This run uses the IHP SG13G2 PDK with a modified .lib file. The gates' delay, capacitance and power values were changed, so the results differ from those of the original IHP SG13G2. The other PDK files (.lef, .gds, wire RC) are unchanged.

File: src/rtl/spmv_pkg.sv
// Shared constants and FSM encoding for the CSR sparse matrix-vector row scheduler,
// its SRAM read ports and the MAC core.
package spmv_pkg;

    localparam int unsigned DATA_W      = 16;
    localparam int unsigned RIDX_W      = 8;
    localparam int unsigned DEF_ROWS    = 16;
    localparam int unsigned DEF_AW      = 8;
    localparam int unsigned DEF_RP_BASE = 0;
    localparam int unsigned DEF_CI_BASE = 32;
    localparam int unsigned DEF_IV_BASE = 0;
    localparam int unsigned DEF_MV_BASE = 32;

    typedef enum logic [2:0] {
        S_IDLE  = 3'd0,
        S_RP0   = 3'd1,
        S_ROW   = 3'd2,
        S_NZ    = 3'd3,
        S_IV    = 3'd4,
        S_EMIT  = 3'd5,
        S_RDONE = 3'd6,
        S_DONE  = 3'd7
    } state_t;

endpackage

File: src/rtl/spmv_sram_rd_port.sv
// One-cycle-latency SRAM read port: strobe/address drive plus a capture register.
// o_data shows the bus word in the capture cycle and the held word afterwards.
module spmv_sram_rd_port
    import spmv_pkg::*;
#(
    parameter int unsigned AW = DEF_AW
) (
    input  logic              i_clk,
    input  logic              i_rstn,
    input  logic              i_req,
    input  logic [AW-1:0]     i_addr,
    output logic              o_rd_en,
    output logic [AW-1:0]     o_addr,
    input  logic [DATA_W-1:0] i_sram_data,
    output logic [DATA_W-1:0] o_data
);

    logic              pend_q, pend_d;
    logic [DATA_W-1:0] data_q, data_d;

    always_comb begin
        pend_d = i_req;
        data_d = pend_q ? i_sram_data : data_q;
    end

    always_ff @(posedge i_clk) begin
        if (!i_rstn) begin
            pend_q <= 1'b0;
            data_q <= '0;
        end else begin
            pend_q <= pend_d;
            data_q <= data_d;
        end
    end

    assign o_rd_en = i_req;
    assign o_addr  = i_req ? i_addr : '0;
    assign o_data  = data_d;

endmodule

File: src/rtl/spmv_row_scheduler.sv
// CSR row scheduler: walks row_ptr/col_idx/values in SRAM and hands (A[r][c], x[c])
// pairs to the MAC core with valid/ready, flagging rows and end of matrix.
//
// state   | meaning
// IDLE    | wait for i_start
// RP0     | read row_ptr[0] into k (ph0 strobe, ph1 capture)
// ROW     | read row_ptr[r+1] into kend, clamp a decreasing pointer to an empty row
// NZ      | read col_idx[k] and value[k] together
// IV      | read x[col]
// EMIT    | present pair until accepted
// RDONE   | row complete pulse, advance r
// DONE    | end-of-matrix pulse
module spmv_row_scheduler
    import spmv_pkg::*;
#(
    parameter int unsigned ROWS    = DEF_ROWS,
    parameter int unsigned AW      = DEF_AW,
    parameter int unsigned RP_BASE = DEF_RP_BASE,
    parameter int unsigned CI_BASE = DEF_CI_BASE,
    parameter int unsigned IV_BASE = DEF_IV_BASE,
    parameter int unsigned MV_BASE = DEF_MV_BASE
) (
    input  logic              i_clk,
    input  logic              i_rstn,
    input  logic              i_start,
    output logic              o_busy,
    output logic              o_done,
    output logic              o_rd_en_A,
    output logic [AW-1:0]     o_addr_A,
    input  logic [DATA_W-1:0] i_read_data_A,
    output logic              o_rd_en_B,
    output logic [AW-1:0]     o_addr_B,
    input  logic [DATA_W-1:0] i_read_data_B,
    output logic              o_pair_valid,
    input  logic              i_pair_ready,
    output logic [DATA_W-1:0] o_mat_val,
    output logic [DATA_W-1:0] o_vec_val,
    output logic              o_row_done,
    output logic [RIDX_W-1:0] o_row_idx,
    output logic              o_err
);

    state_t            state_q, state_d;
    logic              ph_q, ph_d;
    logic [DATA_W-1:0] k_q, k_d, kend_q, kend_d, col_q, col_d;
    logic [DATA_W-1:0] mat_q, mat_d, vec_q, vec_d;
    logic [RIDX_W-1:0] r_q, r_d;
    logic              err_q, err_d;

    logic              rd_req_a, rd_req_b;
    logic [AW-1:0]     rd_addr_a, rd_addr_b;
    logic [DATA_W-1:0] rdata_a, rdata_b;
    logic [DATA_W-1:0] row_end, k_inc;
    logic              ptr_back, last_row;

    // A row_ptr that goes backwards is treated as an empty row ending at k.
    assign ptr_back = rdata_b < k_q;
    assign row_end  = ptr_back ? k_q : rdata_b;
    assign k_inc    = k_q + 16'd1;
    assign last_row = r_q == RIDX_W'(ROWS - 1);

    always_ff @(posedge i_clk) begin
        if (!i_rstn) begin
            state_q <= S_IDLE;
            ph_q    <= 1'b0;
        end else begin
            state_q <= state_d;
            ph_q    <= ph_d;
        end
    end

    always_comb begin
        state_d = state_q;
        ph_d    = 1'b0;
        case (state_q)
            S_IDLE:  if (i_start) state_d = S_RP0;
            S_RP0: begin
                ph_d = !ph_q;
                if (ph_q) state_d = S_ROW;
            end
            S_ROW: begin
                ph_d = !ph_q;
                if (ph_q) state_d = (k_q < row_end) ? S_NZ : S_RDONE;
            end
            S_NZ: begin
                ph_d = !ph_q;
                if (ph_q) state_d = S_IV;
            end
            S_IV: begin
                ph_d = !ph_q;
                if (ph_q) state_d = S_EMIT;
            end
            S_EMIT:  if (i_pair_ready) state_d = (k_inc < kend_q) ? S_NZ : S_RDONE;
            S_RDONE: state_d = last_row ? S_DONE : S_ROW;
            S_DONE:  state_d = S_IDLE;
            default: state_d = S_IDLE;
        endcase
    end

    always_comb begin
        o_busy       = state_q != S_IDLE;
        o_done       = state_q == S_DONE;
        o_row_done   = state_q == S_RDONE;
        o_pair_valid = state_q == S_EMIT;
        rd_req_a     = 1'b0;
        rd_req_b     = 1'b0;
        rd_addr_a    = '0;
        rd_addr_b    = '0;
        case (state_q)
            S_RP0: if (!ph_q) begin
                rd_req_b  = 1'b1;
                rd_addr_b = AW'(RP_BASE);
            end
            S_ROW: if (!ph_q) begin
                rd_req_b  = 1'b1;
                rd_addr_b = AW'(RP_BASE) + AW'(r_q) + AW'(1);
            end
            S_NZ: if (!ph_q) begin
                rd_req_b  = 1'b1;
                rd_addr_b = AW'(CI_BASE) + AW'(k_q);
                rd_req_a  = 1'b1;
                rd_addr_a = AW'(MV_BASE) + AW'(k_q);
            end
            S_IV: if (!ph_q) begin
                rd_req_a  = 1'b1;
                rd_addr_a = AW'(IV_BASE) + AW'(col_q);
            end
            default: ;
        endcase
    end

    always_comb begin
        k_d    = k_q;
        kend_d = kend_q;
        col_d  = col_q;
        mat_d  = mat_q;
        vec_d  = vec_q;
        r_d    = r_q;
        err_d  = err_q;
        case (state_q)
            S_IDLE: if (i_start) begin
                err_d = 1'b0;
                r_d   = '0;
            end
            S_RP0: if (ph_q) k_d = rdata_b;
            S_ROW: if (ph_q) begin
                kend_d = row_end;
                if (ptr_back) err_d = 1'b1;
            end
            S_NZ: if (ph_q) begin
                col_d = rdata_b;
                mat_d = rdata_a;
            end
            S_IV:   if (ph_q) vec_d = rdata_a;
            S_EMIT: if (i_pair_ready) k_d = k_inc;
            S_RDONE: begin
                k_d = kend_q;
                if (!last_row) r_d = r_q + 1'b1;
            end
            default: ;
        endcase
    end

    always_ff @(posedge i_clk) begin
        if (!i_rstn) begin
            k_q    <= '0;
            kend_q <= '0;
            col_q  <= '0;
            mat_q  <= '0;
            vec_q  <= '0;
            r_q    <= '0;
            err_q  <= 1'b0;
        end else begin
            k_q    <= k_d;
            kend_q <= kend_d;
            col_q  <= col_d;
            mat_q  <= mat_d;
            vec_q  <= vec_d;
            r_q    <= r_d;
            err_q  <= err_d;
        end
    end

    spmv_sram_rd_port #(.AW(AW)) u_port_a (
        .i_clk       (i_clk),
        .i_rstn      (i_rstn),
        .i_req       (rd_req_a),
        .i_addr      (rd_addr_a),
        .o_rd_en     (o_rd_en_A),
        .o_addr      (o_addr_A),
        .i_sram_data (i_read_data_A),
        .o_data      (rdata_a)
    );

    spmv_sram_rd_port #(.AW(AW)) u_port_b (
        .i_clk       (i_clk),
        .i_rstn      (i_rstn),
        .i_req       (rd_req_b),
        .i_addr      (rd_addr_b),
        .o_rd_en     (o_rd_en_B),
        .o_addr      (o_addr_B),
        .i_sram_data (i_read_data_B),
        .o_data      (rdata_b)
    );

    assign o_mat_val = mat_q;
    assign o_vec_val = vec_q;
    assign o_row_idx = r_q;
    assign o_err     = err_q;

endmodule

File: config.mk
export PLATFORM = ihp-sg13g2
export DESIGN_NAME = spmv_row_scheduler
export DESIGN_NICKNAME = d
export VERILOG_FILES = /design/src/rtl/spmv_pkg.sv /design/src/rtl/spmv_sram_rd_port.sv /design/src/rtl/spmv_row_scheduler.sv
export SDC_FILE = /design/constraint.sdc
export NUM_CORES = 1
export LEC_CHECK = 0
export ABC_AREA = 1
export BUFFER_PORTS_ARGS = -buffer_cell sg13g2_buf_2
export CAP_MARGIN = 20
export CORE_UTILIZATION = 59
export DETAILED_ROUTE_END_ITERATION = 10
export GPL_TIMING_DRIVEN = 0
export LIB_FILES = /design/modified/sg13g2_stdcell_typ_1p20V_25C.lib
export PLACE_DENSITY = 0.8
export REMOVE_ABC_BUFFERS = 1
export SYNTH_ARGS = -nofsm -noshare
export SYNTH_HDL_FRONTEND = slang
export SYNTH_HIERARCHICAL = 1
export SYNTH_SLANG_ARGS = --single-unit
File: constraint.sdc
create_clock -name i_clk -period 2.59 [get_ports i_clk]
set_clock_uncertainty 0.2 [all_clocks]
set_input_delay 0.6475 -clock i_clk [delete_from_list [all_inputs] [get_ports i_clk]]
set_output_delay 0.6475 -clock i_clk [all_outputs]
set_load 0.05 [all_outputs]
File: ihp-sg13g2_excerpts/config.mk
# From ihp-sg13g2/config.mk (excerpt)
# The design's config.mk overrides what is set with ?=.
export DONT_USE_CELLS += \
sg13g2_lgcp_1 \
sg13g2_sighold \
sg13g2_slgcp_1 \
sg13g2_dfrbp_2
export MIN_ROUTING_LAYER    ?= Metal2
export MAX_ROUTING_LAYER    ?= Metal5
File: ihp-sg13g2_excerpts/tech.lef
# From ihp-sg13g2/lef/sg13g2_tech.lef (excerpt)
LAYER Metal1
  TYPE ROUTING ;
  DIRECTION HORIZONTAL ;
  PITCH 0.42 ;
  WIDTH 0.16 ;
END Metal1
LAYER Metal2
  TYPE ROUTING ;
  DIRECTION VERTICAL ;
  PITCH 0.48 ;
  WIDTH 0.20 ;
END Metal2
LAYER Metal3
  TYPE ROUTING ;
  DIRECTION HORIZONTAL ;
  PITCH 0.42 ;
  WIDTH 0.20 ;
END Metal3
LAYER Metal4
  TYPE ROUTING ;
  DIRECTION VERTICAL ;
  PITCH 0.48 ;
  WIDTH 0.20 ;
END Metal4
LAYER Metal5
  TYPE ROUTING ;
  DIRECTION HORIZONTAL ;
  PITCH 0.42 ;
  WIDTH 0.20 ;
END Metal5
# From ihp-sg13g2/lef/sg13g2_stdcell.lef (excerpt)
SITE CoreSite
  CLASS CORE ;
  SIZE 0.48 BY 3.78 ;
END CoreSite
File: ihp-sg13g2_excerpts/setRC.tcl
# From ihp-sg13g2/setRC.tcl (excerpt)
# kohm/um and pF/um, for estimates until the routed wires are extracted.
set_layer_rc -layer Metal2 -resistance 2.53519E-03 -capacitance 1.69121E-04
set_layer_rc -layer Metal3 -resistance 1.54329E-03 -capacitance 1.82832E-04
set_layer_rc -layer Metal4 -resistance 6.31424E-04 -capacitance 1.66454E-04
set_layer_rc -layer Metal5 -resistance 6.84051E-04 -capacitance 8.57431E-05
set_wire_rc -signal -resistance 2.07259E-03 -capacitance 1.73072E-04
set_wire_rc -clock -resistance 2.48603E-03 -capacitance 1.44812E-04
File: ihp-sg13g2_excerpts/modified/cells.lib
/* Modified .lib (not the original IHP SG13G2 values) */
/* Excerpt of the modified library that the flow read. It holds, for a selection of cell families,
   the type with the most total area after synthesis (run 1). Some cells of the worst setup path
   after synthesis (run 1) are included. Some of that path's arcs have their delay table, with only
   the index points near the path's slews and loads. Of an arc's conditions, only those that set its
   delay on the path are kept. The other tables are samples, cut to their first index points.
   Everything else is left out. */
/* /design/modified/sg13g2_stdcell_typ_1p20V_25C.lib (modified) */
library (sg13g2_stdcell_typ_1p20V_25C) {
  delay_model : table_lookup;
  capacitive_load_unit (1,pf);
  leakage_power_unit : "1pW";
  time_unit : "1ns";
  voltage_unit : "1V";
  input_threshold_pct_fall : 50;
  input_threshold_pct_rise : 50;
  nom_voltage : 1.2;
  output_threshold_pct_fall : 50;
  output_threshold_pct_rise : 50;
  slew_lower_threshold_pct_fall : 20;
  slew_lower_threshold_pct_rise : 20;
  slew_upper_threshold_pct_fall : 80;
  slew_upper_threshold_pct_rise : 80;
  power_lut_template (POWER_7x7ds1) {
    variable_1 : input_transition_time;
    variable_2 : total_output_net_capacitance;
  }
  lu_table_template (TIMING_DELAY_7x7ds1) {
    variable_1 : input_net_transition;
    variable_2 : total_output_net_capacitance;
  }
  power_lut_template (passive_POWER_7x1ds1) {
    variable_1 : input_transition_time;
  }
  cell (sg13g2_a21oi_1) {
    area : 9.072;
    pin (Y) {
      direction : "output";
      function : "!((A1*A2)+B1)";
      timing () {
        related_pin : "A1";
        timing_sense : negative_unate;
        timing_type : combinational;
        cell_fall (TIMING_DELAY_7x7ds1) {
          index_1 ("0.0966, 0.174");
          index_2 ("0.001, 0.0234");
          values ( \
            "0.0624557, 0.160421", \
            "0.0790483, 0.194045" \
          );
        }
      }
    }
    pin (A1) {
      direction : "input";
      capacitance : 0.00277281;
    }
    pin (A2) {
      direction : "input";
      capacitance : 0.00280553;
    }
    pin (B1) {
      direction : "input";
      capacitance : 0.00264803;
    }
  }
  cell (sg13g2_a22oi_1) {
    area : 10.8486;
    cell_leakage_power : 134.699;
    pin (Y) {
      direction : "output";
      function : "!((A1*A2)+(B1*B2))";
    }
    pin (A1) {
      direction : "input";
      capacitance : 0.00285532;
    }
    pin (A2) {
      direction : "input";
      capacitance : 0.00284803;
    }
    pin (B1) {
      direction : "input";
      capacitance : 0.00279484;
    }
    pin (B2) {
      direction : "input";
      capacitance : 0.00277416;
    }
  }
  cell (sg13g2_and3_1) {
    area : 12.7008;
    cell_leakage_power : 206.793;
    pin (X) {
      direction : "output";
      function : "(A*B*C)";
      timing () {
        related_pin : "A";
        timing_sense : positive_unate;
        timing_type : combinational;
        cell_rise (TIMING_DELAY_7x7ds1) {
          index_1 ("0.0186, 0.0966");
          index_2 ("0.001, 0.0234, 0.039");
          values ( \
            "0.0916984, 0.168818, 0.21366", \
            "0.124134, 0.201774, 0.24691" \
          );
        }
      }
    }
    pin (A) {
      direction : "input";
      capacitance : 0.00240893;
    }
    pin (B) {
      direction : "input";
      capacitance : 0.00238869;
    }
    pin (C) {
      direction : "input";
      capacitance : 0.00239636;
    }
  }
  cell (sg13g2_buf_16) {
    area : 45.36;
    cell_leakage_power : 1648.61;
    pin (X) {
      direction : "output";
      function : "A";
      timing () {
        related_pin : "A";
        timing_sense : positive_unate;
        timing_type : combinational;
        cell_rise (TIMING_DELAY_7x7ds1) {
          index_1 ("0.0186, 0.0966");
          index_2 ("0.001, 0.3744");
          values ( \
            "0.0929095, 0.215704", \
            "0.155393, 0.280168" \
          );
        }
      }
    }
    pin (A) {
      direction : "input";
      capacitance : 0.0156859;
    }
  }
  cell (sg13g2_dfrbpq_1) {
    area : 48.9888;
    cell_leakage_power : 745.353;
    pin (Q) {
      direction : "output";
      function : "IQ";
      timing () {
        related_pin : "CLK";
        timing_sense : non_unate;
        timing_type : rising_edge;
        cell_rise (TIMING_DELAY_7x7ds1) {
          index_1 ("0.0186, 0.0966");
          index_2 ("0.0234, 0.039, 0.0648");
          values ( \
            "0.31461, 0.376118, 0.478174", \
            "0.368777, 0.43045, 0.531997" \
          );
        }
      }
    }
    pin (CLK) {
      direction : "input";
      capacitance : 0.00271429;
      internal_power () {
        rise_power (passive_POWER_7x1ds1) {
          index_1 ("0.0186, 0.0966, 0.174");
          values ( \
            "0.0186691, 0.0180162, 0.0180609" \
          );
        }
      }
    }
    pin (D) {
      direction : "input";
      capacitance : 0.00139123;
    }
    pin (RESET_B) {
      direction : "input";
      capacitance : 0.00498493;
    }
    ff (IQ,IQN) {
      clear : "RESET_B'";
      clocked_on : "CLK";
      next_state : "D";
    }
  }
  cell (sg13g2_inv_1) {
    area : 5.4432;
    cell_leakage_power : 103.325;
    pin (Y) {
      direction : "output";
      function : "!(A)";
      timing () {
        related_pin : "A";
        timing_sense : negative_unate;
        timing_type : combinational;
        cell_fall (TIMING_DELAY_7x7ds1) {
          index_1 ("0.0186, 0.0966, 0.174");
          index_2 ("0.001, 0.0234, 0.039");
          values ( \
            "0.0200826, 0.0728697, 0.107674", \
            "0.040081, 0.119028, 0.157037", \
            "0.0509109, 0.153414, 0.198134" \
          );
        }
      }
      internal_power () {
        related_pin : "A";
        rise_power (POWER_7x7ds1) {
          index_1 ("0.0186, 0.0966");
          index_2 ("0.001, 0.0234");
          values ( \
            "0.00160947, 0.00206968", \
            "0.001609, 0.0018135" \
          );
        }
      }
    }
    pin (A) {
      direction : "input";
      capacitance : 0.00249468;
    }
  }
  cell (sg13g2_nand2_1) {
    area : 7.2576;
    cell_leakage_power : 125.118;
    pin (Y) {
      direction : "output";
      function : "!(A*B)";
      timing () {
        related_pin : "A";
        timing_sense : negative_unate;
        timing_type : combinational;
        cell_fall (TIMING_DELAY_7x7ds1) {
          index_1 ("0.0186, 0.0966, 0.174, 0.3294, 0.6408");
          index_2 ("0.001, 0.0234");
          values ( \
            "0.042812, 0.176282", \
            "0.0751623, 0.235151", \
            "0.0933972, 0.285701", \
            "0.118334, 0.36516", \
            "0.153698, 0.482409" \
          );
        }
      }
    }
    pin (A) {
      direction : "input";
      capacitance : 0.00300137;
    }
    pin (B) {
      direction : "input";
      capacitance : 0.00309724;
    }
  }
  cell (sg13g2_nor2_1) {
    area : 7.2576;
    cell_leakage_power : 138.482;
    pin (Y) {
      direction : "output";
      function : "!(A+B)";
      internal_power () {
        related_pin : "B";
        rise_power (POWER_7x7ds1) {
          index_1 ("0.0186, 0.0966, 0.174");
          index_2 ("0.001, 0.0234");
          values ( \
            "0.00328496, 0.00389937", \
            "0.00316228, 0.00352688", \
            "0.00338889, 0.00349435" \
          );
        }
      }
    }
    pin (A) {
      direction : "input";
      capacitance : 0.00261498;
    }
    pin (B) {
      direction : "input";
      capacitance : 0.00251039;
    }
  }
  cell (sg13g2_nor2b_1) {
    area : 9.072;
    pin (Y) {
      direction : "output";
      function : "!(A+!B_N)";
      timing () {
        related_pin : "A";
        timing_sense : negative_unate;
        timing_type : combinational;
        cell_rise (TIMING_DELAY_7x7ds1) {
          index_1 ("0.0186, 0.0966, 0.174");
          index_2 ("0.001, 0.0234");
          values ( \
            "0.0332027, 0.158003", \
            "0.0547589, 0.191158", \
            "0.0663793, 0.222594" \
          );
        }
      }
      timing () {
        related_pin : "B_N";
        timing_sense : positive_unate;
        timing_type : combinational;
        cell_rise (TIMING_DELAY_7x7ds1) {
          index_1 ("0.0186, 0.0966, 0.174");
          index_2 ("0.039, 0.0648");
          values ( \
            "0.275414, 0.41488", \
            "0.307433, 0.44704", \
            "0.327838, 0.467547" \
          );
        }
      }
    }
    pin (A) {
      direction : "input";
      capacitance : 0.00251419;
    }
    pin (B_N) {
      direction : "input";
      capacitance : 0.0019487;
    }
  }
  cell (sg13g2_o21ai_1) {
    area : 9.072;
    cell_leakage_power : 154.501;
    pin (Y) {
      direction : "output";
      function : "!((A1+A2)*B1)";
      timing () {
        related_pin : "A1";
        timing_sense : negative_unate;
        timing_type : combinational;
        cell_rise (TIMING_DELAY_7x7ds1) {
          index_1 ("0.0186, 0.0966");
          index_2 ("0.001, 0.0234");
          values ( \
            "0.0728572, 0.243753", \
            "0.10393, 0.279075" \
          );
        }
      }
    }
    pin (A1) {
      direction : "input";
      capacitance : 0.00289953;
    }
    pin (A2) {
      direction : "input";
      capacitance : 0.00287292;
    }
    pin (B1) {
      direction : "input";
      capacitance : 0.00276028;
    }
  }
  cell (sg13g2_tiehi) {
    area : 7.2576;
    cell_leakage_power : 59.2274;
    pin (L_HI) {
      direction : "output";
      function : "1";
    }
  }
  cell (sg13g2_xor2_1) {
    area : 14.5152;
    cell_leakage_power : 308.644;
    pin (X) {
      direction : "output";
      function : "(A^B)";
      timing () {
        related_pin : "B";
        timing_sense : positive_unate;
        timing_type : combinational;
        when : "!A";
        cell_rise (TIMING_DELAY_7x7ds1) {
          index_1 ("0.0186, 0.0966");
          index_2 ("0.001, 0.0234");
          values ( \
            "0.110042, 0.29892", \
            "0.156079, 0.348149" \
          );
        }
      }
    }
    pin (A) {
      direction : "input";
      capacitance : 0.00528565;
    }
    pin (B) {
      direction : "input";
      capacitance : 0.00472476;
    }
  }
}
# results with the modified .lib
# == Use of the excerpt's cells after synthesis (run 1) ==
# synth_cells_by_type
lib_cell,n,area_um2
dfrbpq_1,119,5829.7
nor2_1,286,2075.7
inv_1,124,675.0
a22oi_1,55,596.7
nor2b_1,45,408.2
buf_16,8,362.9
a21oi_1,39,353.8
nand2_1,8,58.1
xor2_1,4,58.1
tiehi,3,21.8
o21ai_1,2,18.1
and3_1,1,12.7
other types (21),253,2754.3
total,947,13224.9

# == Cell delays on the worst setup path before layout (run 1) ==
# Ideal clock, no wire load.
# synth_path_start
kind,register to output
launch_clk_at_ns,0.0000
# synth_arcs
lib_cell,arc,edges,in_slew_ns,load_cap_pF,arc_delay_ns
dfrbpq_1,CLK->Q,rise->rise,0.0000,0.0635,0.4603
nand2_1,A->Y,rise->fall,0.3748,0.0071,0.1940
nor2_1,B->Y,fall->rise,0.1537,0.0051,0.0911
inv_1,A->Y,rise->fall,0.0785,0.0024,0.0401
nor2_1,B->Y,fall->rise,0.0261,0.0101,0.0864
inv_1,A->Y,rise->fall,0.0973,0.0024,0.0453
nor2b_1,A->Y,fall->rise,0.0296,0.0104,0.0894
nand2_1,A->Y,rise->fall,0.1004,0.0071,0.1202
nor2b_1,A->Y,fall->rise,0.1364,0.0048,0.0856
xor2_1,B->X,rise->rise,0.0739,0.0056,0.1818
a21oi_1,A1->Y,rise->fall,0.1587,0.0024,0.0830
inv_1,A->Y,fall->rise,0.0544,0.0020,0.0330
nor2b_1,B_N->Y,rise->rise,0.0242,0.0500,0.3372
# synth_path_end
arrival_time_ns,1.8473
t_required_ns,1.7425
setup_slack_ns,-0.1048

# results with the modified .lib
==> impl_metrics.yaml, run 1 <==
status:
  status: "complete, but fails checks"
  violations: "max-fanout violations, negative setup slack"
layout:
  final_nets: 1391
  antennaDiodeCount: 0
  nFillCells: 697
  multiInputGateArea_um2: 6310
  fin_util_pct: 85.9
  syn2layout_area_growth_pct: 42.9
  seq_area_um2: 5850
  drive_above_1_share_pct: 30.9
logic_synthesis:
  synth_area_um2: 13200
  synth-seq-cells: 119
  ys_types: 33
  avgSynthCellArea_um2: 14.0
  ys_warn_count: 5
  yosys_most_used_dff: "dfrbpq_1"
  synthesis.instances: 947
  synth_seq_area_share_pct: 44.1
power_and_ir_drop:
  p_seq_share_pct: 40.1
  p_int_mw: 9.54
  comb_power_share_pct: 37.6
  p_sw_mw: 3.29
  p_leak_nw: 486
  vdd_drop_max_v: 0.0119
  clockPowerShare_pct: 22.3
  pwr_density_cell_nw_per_um2: 679
  switching_share_pct: 25.6
  power.total_mw: 12.8
sta:
  rsz0062_at_grt: "yes"
  worst_slack_ns: -0.509
  min_period_ns: 3.10
  fmax_ghz: 0.323
  period_share_pct: 120
  slew_violations: 0
  fin_setup_tns_ns: -9.00
  hold_violations: 0
  worst_pin_slew_ns: 0.455
  setup-violations-final: 44
  relSlewSlack_pct: 81.9
  drv_fanout: 1
global_route:
  antenna_found_initial: 0
  gr-total-overflow: 0
  grt_pass1_vias: 7532
  grt_max_degree: 17
  grt_use_total_pct: 13.0
  grt_pass1_wl_mm: 50.4
detailed_routing:
  first_pass_iters: 5
  routed-via-count: 8569
  first_iter_violations: 1123
  drc: 0
  ant_nets: 0
  wl_per_cell_um: 29.4
  viasPerCell: 6.29
  drt_wl_total_mm: 40.1
floorplan:
  die_w_um: 185
  rows: 39
  core_area_um2: 22000
  initial_core_util_pct: 60.1
  die_y_um: 185
  io_pins: 99
  tapCellCount: 0
  design.die.area_um2: 34100
place:
  gp_congestion: 0.509
  dpl.hpwl_mm: 21.4
  numPortBuffers: 98
  dp_slack_ns: -2.06
critical_path:
  startpoint_type: "flop"
  critPathArrivalTime_ns: 2.25
  path_class: "flop to primary output"
  cp_max_fo: 3
  setup.worst_path.end_class: "primary output"
  required_ns: 1.74
cts:
  htree_levels: 5
  clock_path_buffers: 3
  clockRootBuffer: "buf_8"
  cts_tree: "done"
  clock_latency_ns: 0.66
  numCtsBuffers: 49
  clock_sinks: 119
  path_clk_slew_ns: 0.05
run:
  maxCapViolCount: 0
min_path:
  min_path_type: "input pin to flop"
## critical path, stage by stage (launching register included)
cell	delay, ns
dfrbpq_2	0.28
nand2_2	0.10
nor2_2	0.08
inv_2	0.04
nor2_2	0.07
inv_2	0.04
nor2b_2	0.08
nand2_2	0.13
nor2b_1	0.11
xor2_1	0.23
a21oi_1	0.10
inv_1	0.05
nor2b_2	0.11
buf_8	0.18
## metal layers
layer   GRT usage, %  wire [um]  vias to the layer above
Metal5             0        132                        -
Metal2          33.7      19200                     3874
Metal1             -          -                     3852
Metal3          18.2      14600                      811
Metal4          1.87       6220                       32
## through the flow
stage | std cells | area (um^2) | hold WS [ns]
after floorplan | 1015 | 13300 | 0.160
after global placement | 1113 | 14200 | 0.165
after detailed placement | 1179 | 14700 | 0.173
after CTS | 1296 | 17500 | 0.00556
after global routing | 1362 | 18900 | 0.0104
final | 1362 | 18900 | 0.0474
## cells by family after synthesis
group	synth area share (%)
simple gates	34.0
other cells	0.165
xor+xnor	0.659
compound gates	9.74
buf+inv	11.3
flops	44.1
## power by group through the flow
stage               Combinational, mW  Sequential (mW)  Clock (mW)
detailed placement               2.73             5.16           0
finish                           4.83             5.14        2.86
CTS                              3.42             5.11        2.82
floorplan                        1.95             5.20           0
global route                     5.11             5.17        2.95
global placement                 2.48             5.18           0
## worst paths after layout
check	end	slack [ns]	depth (start not counted)	startpoint
worst max-delay path	o_addr_B[7]	-0.51	13	o_row_idx[0]
worst min-delay path	u_port_a/data_q[8]	0.05	3	i_read_data_A[8]
worst max register to register	state_q[2]	-0.28	18	state_q[0]
worst min register to register	u_port_a/data_q[10]	0.19	2	u_port_a/data_q[10]
## cell usage in the layout (no fill, tap or decap), types with 24 or more instances in the layout
cell / instances
buf_8: 74
nor3_1: 72
inv_1: 110
buf_2: 88
buf_1: 129
nor2_2: 106
inv_2: 27
nor2b_1: 32
tiehi: 119
a21oi_1: 24
dfrbpq_1: 109
a22oi_1: 55
nor2_1: 233
nor3_2: 30
buf_16: 26
## registers in the layout, summed over array words and instances, names as in the netlist
name             count
u_port_b/data_q     16
o_row_idx            8
state_q              3
o_vec_val           16
u_port_b/pend_q      1
kend_q              16
u_port_a/pend_q      1
col_q                8
o_err                1
o_mat_val           16
ph_q                 1
k_q                 16
u_port_a/data_q     16
## Yosys cell counts, types with 4 or more instances
| master | n | area (um^2) |
|---|---|---|
| a21oi_1 | 39 | 354 |
| a221oi_1 | 21 | 305 |
| a22oi_1 | 55 | 597 |
| buf_1 | 32 | 232 |
| buf_16 | 8 | 363 |
| dfrbpq_1 | 119 | 5830 |
| inv_1 | 124 | 675 |
| inv_2 | 9 | 65.3 |
| nand2_1 | 8 | 58.1 |
| nor2_1 | 286 | 2080 |
| nor2_2 | 53 | 577 |
| nor2b_1 | 45 | 408 |
| nor2b_2 | 7 | 88.9 |
| nor3_1 | 78 | 708 |
| nor3_2 | 24 | 392 |
| nor4_1 | 6 | 65.3 |
| xor2_1 | 4 | 58.1 |
## layout make-up
class | instances | share of cell area, %
clock buffers | 49 | 7.96
clock inverters | 9 | 0.259
inverters | 135 | 4.46
multi-input cells | 642 | 33.4
flip-flops and latches | 119 | 30.9
tie cells | 119 | 4.57
repair buffers | 289 | 18.5
## what timing repair did
action,in CTS,in global routing
gates resized for setup,155,123
setup endpoints to repair,87,76
hold endpoints to repair,0,18
hold buffers,0,18
pin swaps,21,48
setup buffers,66,60
gates cloned,0,0
(Power assumes the default switching activity.)
==> inputs of run 2 (changes only) <==
- ABC_AREA: 1 -> default
- CORE_UTILIZATION: 59 -> 60
- PLACE_DENSITY: 0.8 -> 0.81
- clock period: 2.59 -> 3.5 ns (I/O delays scaled with it)
# results with the modified .lib
==> run 2 against run 1 <==
The run ends with max-fanout violations unresolved; via count down 14%; non-clock buffer count down 79; synthesized cell count down 2.5%; register-to-register slack better by 0.46 ns; flip-flop and latch count unchanged; core utilization down 8.0 points; sequential share of layout area up 2.5 points; cell count down 11%; largest cell class unchanged; first-iteration DRC count down 40%; critical path depth down 4.
==> impl_metrics.yaml, run 2 <==
status:
  status: "complete, but fails checks"
  violations: "max-fanout violations"
detailed_routing:
  drc: 0
  ant_nets: 0
  wl_per_cell_um: 26.8
  drt_wl_total_mm: 32.6
  routed-via-count: 7407
  first_iter_violations: 670
  viasPerCell: 6.08
  first_pass_iters: 4
global_route:
  gr-total-overflow: 0
  grt_max_degree: 17
  grt_use_total_pct: 12.1
  grt_pass1_wl_mm: 49.9
  antenna_found_initial: 0
  grt_pass1_vias: 7259
sta:
  relSlewSlack_pct: 82.3
  whs_ns: 0.201
  drv_fanout: 1
  setup-violations-final: 0
  min_period_ns: 3.41
  fmax_ghz: 0.293
  fin_setup_tns_ns: 0
  hold_violations: 0
  period_share_pct: 97.5
  slew_violations: 0
  worst_pin_slew_ns: 0.443
layout:
  nFillCells: 926
  final_nets: 1247
  syn2layout_area_growth_pct: 25.1
  layout_common_cells: "tiehi, dfrbpq_1, buf_2, buf_1, a21oi_1"
  drive_above_1_share_pct: 16.6
  antennaDiodeCount: 0
  final_common_cell: "tiehi"
logic_synthesis:
  netlist_top_cells_count: "dfrbpq_1, a21oi_1, and2_1"
  synth_seq_area_share_pct: 41.8
  yosysMostFrequentCell: "dfrbpq_1"
  yosysTopAreaCell: "dfrbpq_1"
  ys_warn_count: 5
  ys_types: 37
  synth-seq-cells: 119
  yosys_most_used_dff: "dfrbpq_1"
  synthesis.instances: 923
  synth_area_um2: 13900
  synth_top_area_share_pct: 41.8
  synth_area_leaders: "dfrbpq_1, mux2_1, a21oi_1, and2_1, o21ai_1"
  avgSynthCellArea_um2: 15.1
min_path:
  min_path_type: "flop to flop"
  worstHoldStart: "o_err"
floorplan:
  rows: 39
  core_area_um2: 22400
  design.die.area_um2: 35100
  io_pins: 99
  initial_core_util_pct: 62.3
  die_y_um: 187
  tapCellCount: 0
  die_w_um: 187
cts:
  clock_path_buffers: 3
  numCtsBuffers: 49
  postCtsHoldBufs: 0
  htree_levels: 5
  clock_latency_ns: 0.65
  path_clk_slew_ns: 0.04
  clock_sinks: 119
  clockRootBuffer: "buf_8"
  cts_tree: "done"
critical_path:
  setup.worst_path.end_class: "primary output"
  regToRegStartpoint: "u_port_b/pend_q"
  startpoint_type: "flop"
  required_ns: 2.42
  path_class: "flop to primary output"
  crit_start: "state_q[1]"
  cp_max_fo: 8
  critPathArrivalTime_ns: 2.34
run:
  maxCapViolCount: 0
power_and_ir_drop:
  vdd_drop_max_v: 0.00768
  p_leak_nw: 525
  power.total_mw: 5.66
  pwr_density_cell_nw_per_um2: 325
place:
  dpl.hpwl_mm: 23.3
  gp_congestion: 0.494
  numPortBuffers: 98
[run 2: changes by cell type after synthesis, moves of 24 or more]
cell / previous run / this run
a22oi_1: 55 / 27
mux2_1: 0 / 45
o21ai_1: 2 / 78
nor3_1: 78 / 27
a21oi_1: 39 / 82
nand2b_1: 1 / 65
nor2_1: 286 / 48
nor3_2: 24 / 0
nand2_1: 8 / 76
buf_2: 3 / 28
inv_1: 124 / 31
nor2_2: 53 / 1
and2_1: 1 / 79
[run 2: logic make-up (layout without fill, tap and decap cells)]
logic type / after synthesis / in the layout / synth area share [%]
buffers and inverters: 120 / 299 / 8.37
other: 3 / 119 / 0.156
multiplexers: 57 / 57 / 7.58
XOR/XNOR: 17 / 17 / 1.77
flip-flops: 119 / 119 / 41.8
AND/OR/NAND/NOR: 395 / 395 / 25.2
AO/OA/AOI/OAI: 212 / 212 / 15.1
[run 2: worst paths after layout]
path | cells after the start | endpoint | slack [ns]
hold / removal | 2 | o_err | 0.20
setup / recovery | 9 | o_addr_A[7] | 0.09
setup reg to reg | 12 | o_err | 0.18
hold reg to reg | 2 | o_err | 0.20
[run 2: report_power, final]
group,total [mW],internal [mW],switching (mW)
combinational,0.410,0.197,0.213
sequential,3.16,3.15,0.00986
clock,2.09,1.56,0.525
total,5.66,4.91,0.748
[run 2: cell type report]
cell class              instances  area [um^2]  share of cell area [%]
multi-input cells             681         6940                    39.8
flip-flops and latches        119         5840                    33.5
repair buffers                210         2070                    11.9
clock buffers                  49         1500                    8.63
tie cells                     119          864                    4.95
inverters                      31          171                   0.978
clock inverters                 9         49.0                   0.281
[run 2: stage by stage]
stage                     instance area, um^2  instances  utilization (%)  setup slack (ns)
after CTS                               17200       1209             77.1           0.00500
final                                   17400       1218             78.0            0.0883
after floorplan                         13800        950                -             0.511
after global placement                  14700       1048             65.6            -0.228
after global routing                    17400       1218             78.0           -0.0446
after detailed placement                15400       1150             68.9            -0.478
[run 2: routing by layer]
metal	vias up	wire length, um	GRT usage [%]	share of wire, %
Metal5	-	45	0	0.14
Metal4	7	2580	0.578	7.9
Metal3	378	13400	17.9	41
Metal2	3308	16600	31.6	51
Metal1	3714	-	-	-
[run 2: repair_timing]
| item | 4_1_cts | 5_1_grt |
|---|---|---|
| gates resized for setup | 50 | 27 |
| setup buffers | 3 | 11 |
| cloned | 0 | 0 |
| pin swaps | 1 | 5 |
| endpoints found under the setup margin | 37 | 32 |
[run 2: critical path, cell delays in order, from the launching register on]
cell	delay [ns]
dfrbpq_1	0.28
buf_8	0.17
buf_8	0.15
nand2_1	0.11
nor2b_2	0.11
buf_8	0.19
or2_1	0.16
buf_8	0.18
and2_1	0.12
buf_4	0.22
==> inputs of run 3 (changes only) <==
- SETUP_SLACK_MARGIN: default -> 0.15
# results with the modified .lib
==> run 3 against run 2 <==
The run ends with max-fanout violations, negative setup slack unresolved; critical path depth grew 13; non-clock buffer count rose by 33; combinational power is 12% higher; clock-buffer cell count is the same; routed wire length grew 15%; critical path type is now flop to flop; highest routed layer unchanged.
==> impl_metrics.yaml, run 3 (synthesized netlist as in run 2, its figures left out) <==
status:
  status: "complete, but fails checks"
  violations: "max-fanout violations, negative setup slack"
floorplan:
  die_y_um: 187
  design.die.area_um2: 35100
  io_pins: 99
  initial_core_util_pct: 62.3
  tapCellCount: 0
  core_area_um2: 22400
  rows: 39
  die_w_um: 187
layout:
  final_cell_area_um2: 18000
  layout_common_cells: "tiehi, dfrbpq_1, buf_1"
  syn2layout_area_growth_pct: 29.2
  final_nets: 1280
  final_common_cell: "tiehi"
  drive_above_1_share_pct: 18.1
  antennaDiodeCount: 0
critical_path:
  path_cells: "buf_8 > nand4_1 > nor2_2 > nand3_1 > buf_1 > buf_1 > buf_1 > buf_1 > buf_2 > buf_1 > buf_1 > buf_1 > buf_1 > buf_1 > buf_2 > buf_2 > buf_2 > buf_1 > buf_2 > nor2b_1 > o21ai_1 > a21oi_1"
  startpoint_type: "flop"
  crit_start: "o_row_idx[0]"
  critPathArrivalTime_ns: 3.88
  cp_slowest_cell: "dfrbpq_2"
  cp_max_fo: 5
  max_stage_delay_ns: 0.28
  path_class: "flop to flop"
  regToRegStartpoint: "o_row_idx[0]"
  crit_path_frequent_cell: "buf_1"
  setup.worst_path.end_class: "flop"
  required_ns: 3.76
place:
  dpl.hpwl_mm: 23.3
  place_area_um2: 15400
  gp_congestion: 0.494
  numPortBuffers: 98
sta:
  hold_violations: 0
  relSlewSlack_pct: 80.9
  rsz0062_at_grt: "yes"
  fmax_ghz: 0.277
  worst_pin_slew_ns: 0.480
  drv_fanout: 1
  worst_slack_ns: -0.112
  min_period_ns: 3.61
  setup-violations-final: 1
  slew_violations: 0
  period_share_pct: 103
global_route:
  grt_use_total_pct: 12.6
  grt_pass1_wl_mm: 51.5
  grt_pass1_vias: 7411
  gr-total-overflow: 0
  grt_max_degree: 17
  antenna_found_initial: 0
detailed_routing:
  first_pass_iters: 5
  routed-wl-metal4_mm: 4.96
  metal3WireLength_mm: 14.5
  first_iter_violations: 823
  drc: 0
  wirelength_metal2_mm: 17.8
  ant_nets: 0
  routed-via-count: 8130
  drt_wl_total_mm: 37.5
  wl_per_cell_um: 30.0
  viasPerCell: 6.50
min_path:
  min_path_type: "flop to flop"
  worstHoldStart: "o_err"
cts:
  numCtsBuffers: 49
  clockRootBuffer: "buf_8"
  clock_sinks: 119
  path_clk_slew_ns: 0.04
  cts_tree: "done"
  htree_levels: 5
  postCtsHoldBufs: 0
  clock_path_buffers: 3
  clock_latency_ns: 0.65
power_and_ir_drop:
  p_leak_nw: 520
  vdd_drop_max_v: 0.00664
  power.total_mw: 5.73
  pwr_density_cell_nw_per_um2: 318
run:
  maxCapViolCount: 0
## run 3: cell count changes in the layout (fill, tap and decap cells not counted), moves of 4 or more
cell	before	now
buf_4	12	8
buf_16	16	20
dfrbpq_2	3	7
buf_1	90	111
dfrbpq_1	116	112
buf_8	51	61
## run 3: critical path: cells and delay by family (launching register included)
kind | cells | cell delay, ns
buffers and inverters | 16 | 2.08
AO/OA/AOI/OAI | 2 | 0.24
flip-flops | 1 | 0.28
AND/OR/NAND/NOR | 4 | 0.63
## run 3: area by class of cell
| type | count | area, um^2 |
|---|---|---|
| Fill cell | 822 | 4350 |
| Timing Repair Buffer | 243 | 2600 |
| Clock buffer | 49 | 1500 |
| Sequential cell | 119 | 5840 |
| Tie cell | 119 | 864 |
| Inverter | 31 | 171 |
| Multi-Input combinational cell | 681 | 6980 |
| Clock inverter | 9 | 49.0 |
## run 3: per-stage QoR
| stage | setup WS, ns | hold slack (ns) | TNS, ns | util, % | cells |
|---|---|---|---|---|---|
| after floorplan | 0.511 | 0.186 | 0 | - | 950 |
| after global placement | -0.228 | 0.171 | -5.65 | 65.6 | 1048 |
| after detailed placement | -0.478 | 0.178 | -7.12 | 68.9 | 1150 |
| after CTS | 0.0854 | 0.194 | 0 | 78.4 | 1229 |
| after global routing | -0.306 | 0.219 | -0.709 | 80.5 | 1251 |
| final | -0.112 | 0.191 | -0.112 | 80.5 | 1251 |
## run 3: layer usage
metal   part of all wire, %  global-route usage, %  vias to the layer above
Metal1                    -                      -                     3782
Metal5                 0.51                      0                        -
Metal3                   39                   18.3                      657
Metal4                   13                  0.515                       28
Metal2                   47                   33.2                     3663
## run 3: worst paths after layout
path         slack, ns  cells past startpoint      endpoint
max              -0.11                     22  o_row_idx[7]
min               0.19                      2         o_err
max reg2reg      -0.11                     22  o_row_idx[7]
min reg2reg       0.19                      2         o_err
## run 3: repair_timing
| item | CTS | global route |
|---|---|---|
| setup buffers | 24 | 23 |
| pin swaps | 3 | 12 |
| endpoints found under the setup margin | 37 | 36 |
| gates resized for setup | 75 | 50 |
## run 3: power breakdown
part / internal, mW / switching (mW)
sequential: 3.15 / 0.0107
combinational: 0.225 / 0.234
clock: 1.56 / 0.545
total: 4.94 / 0.790
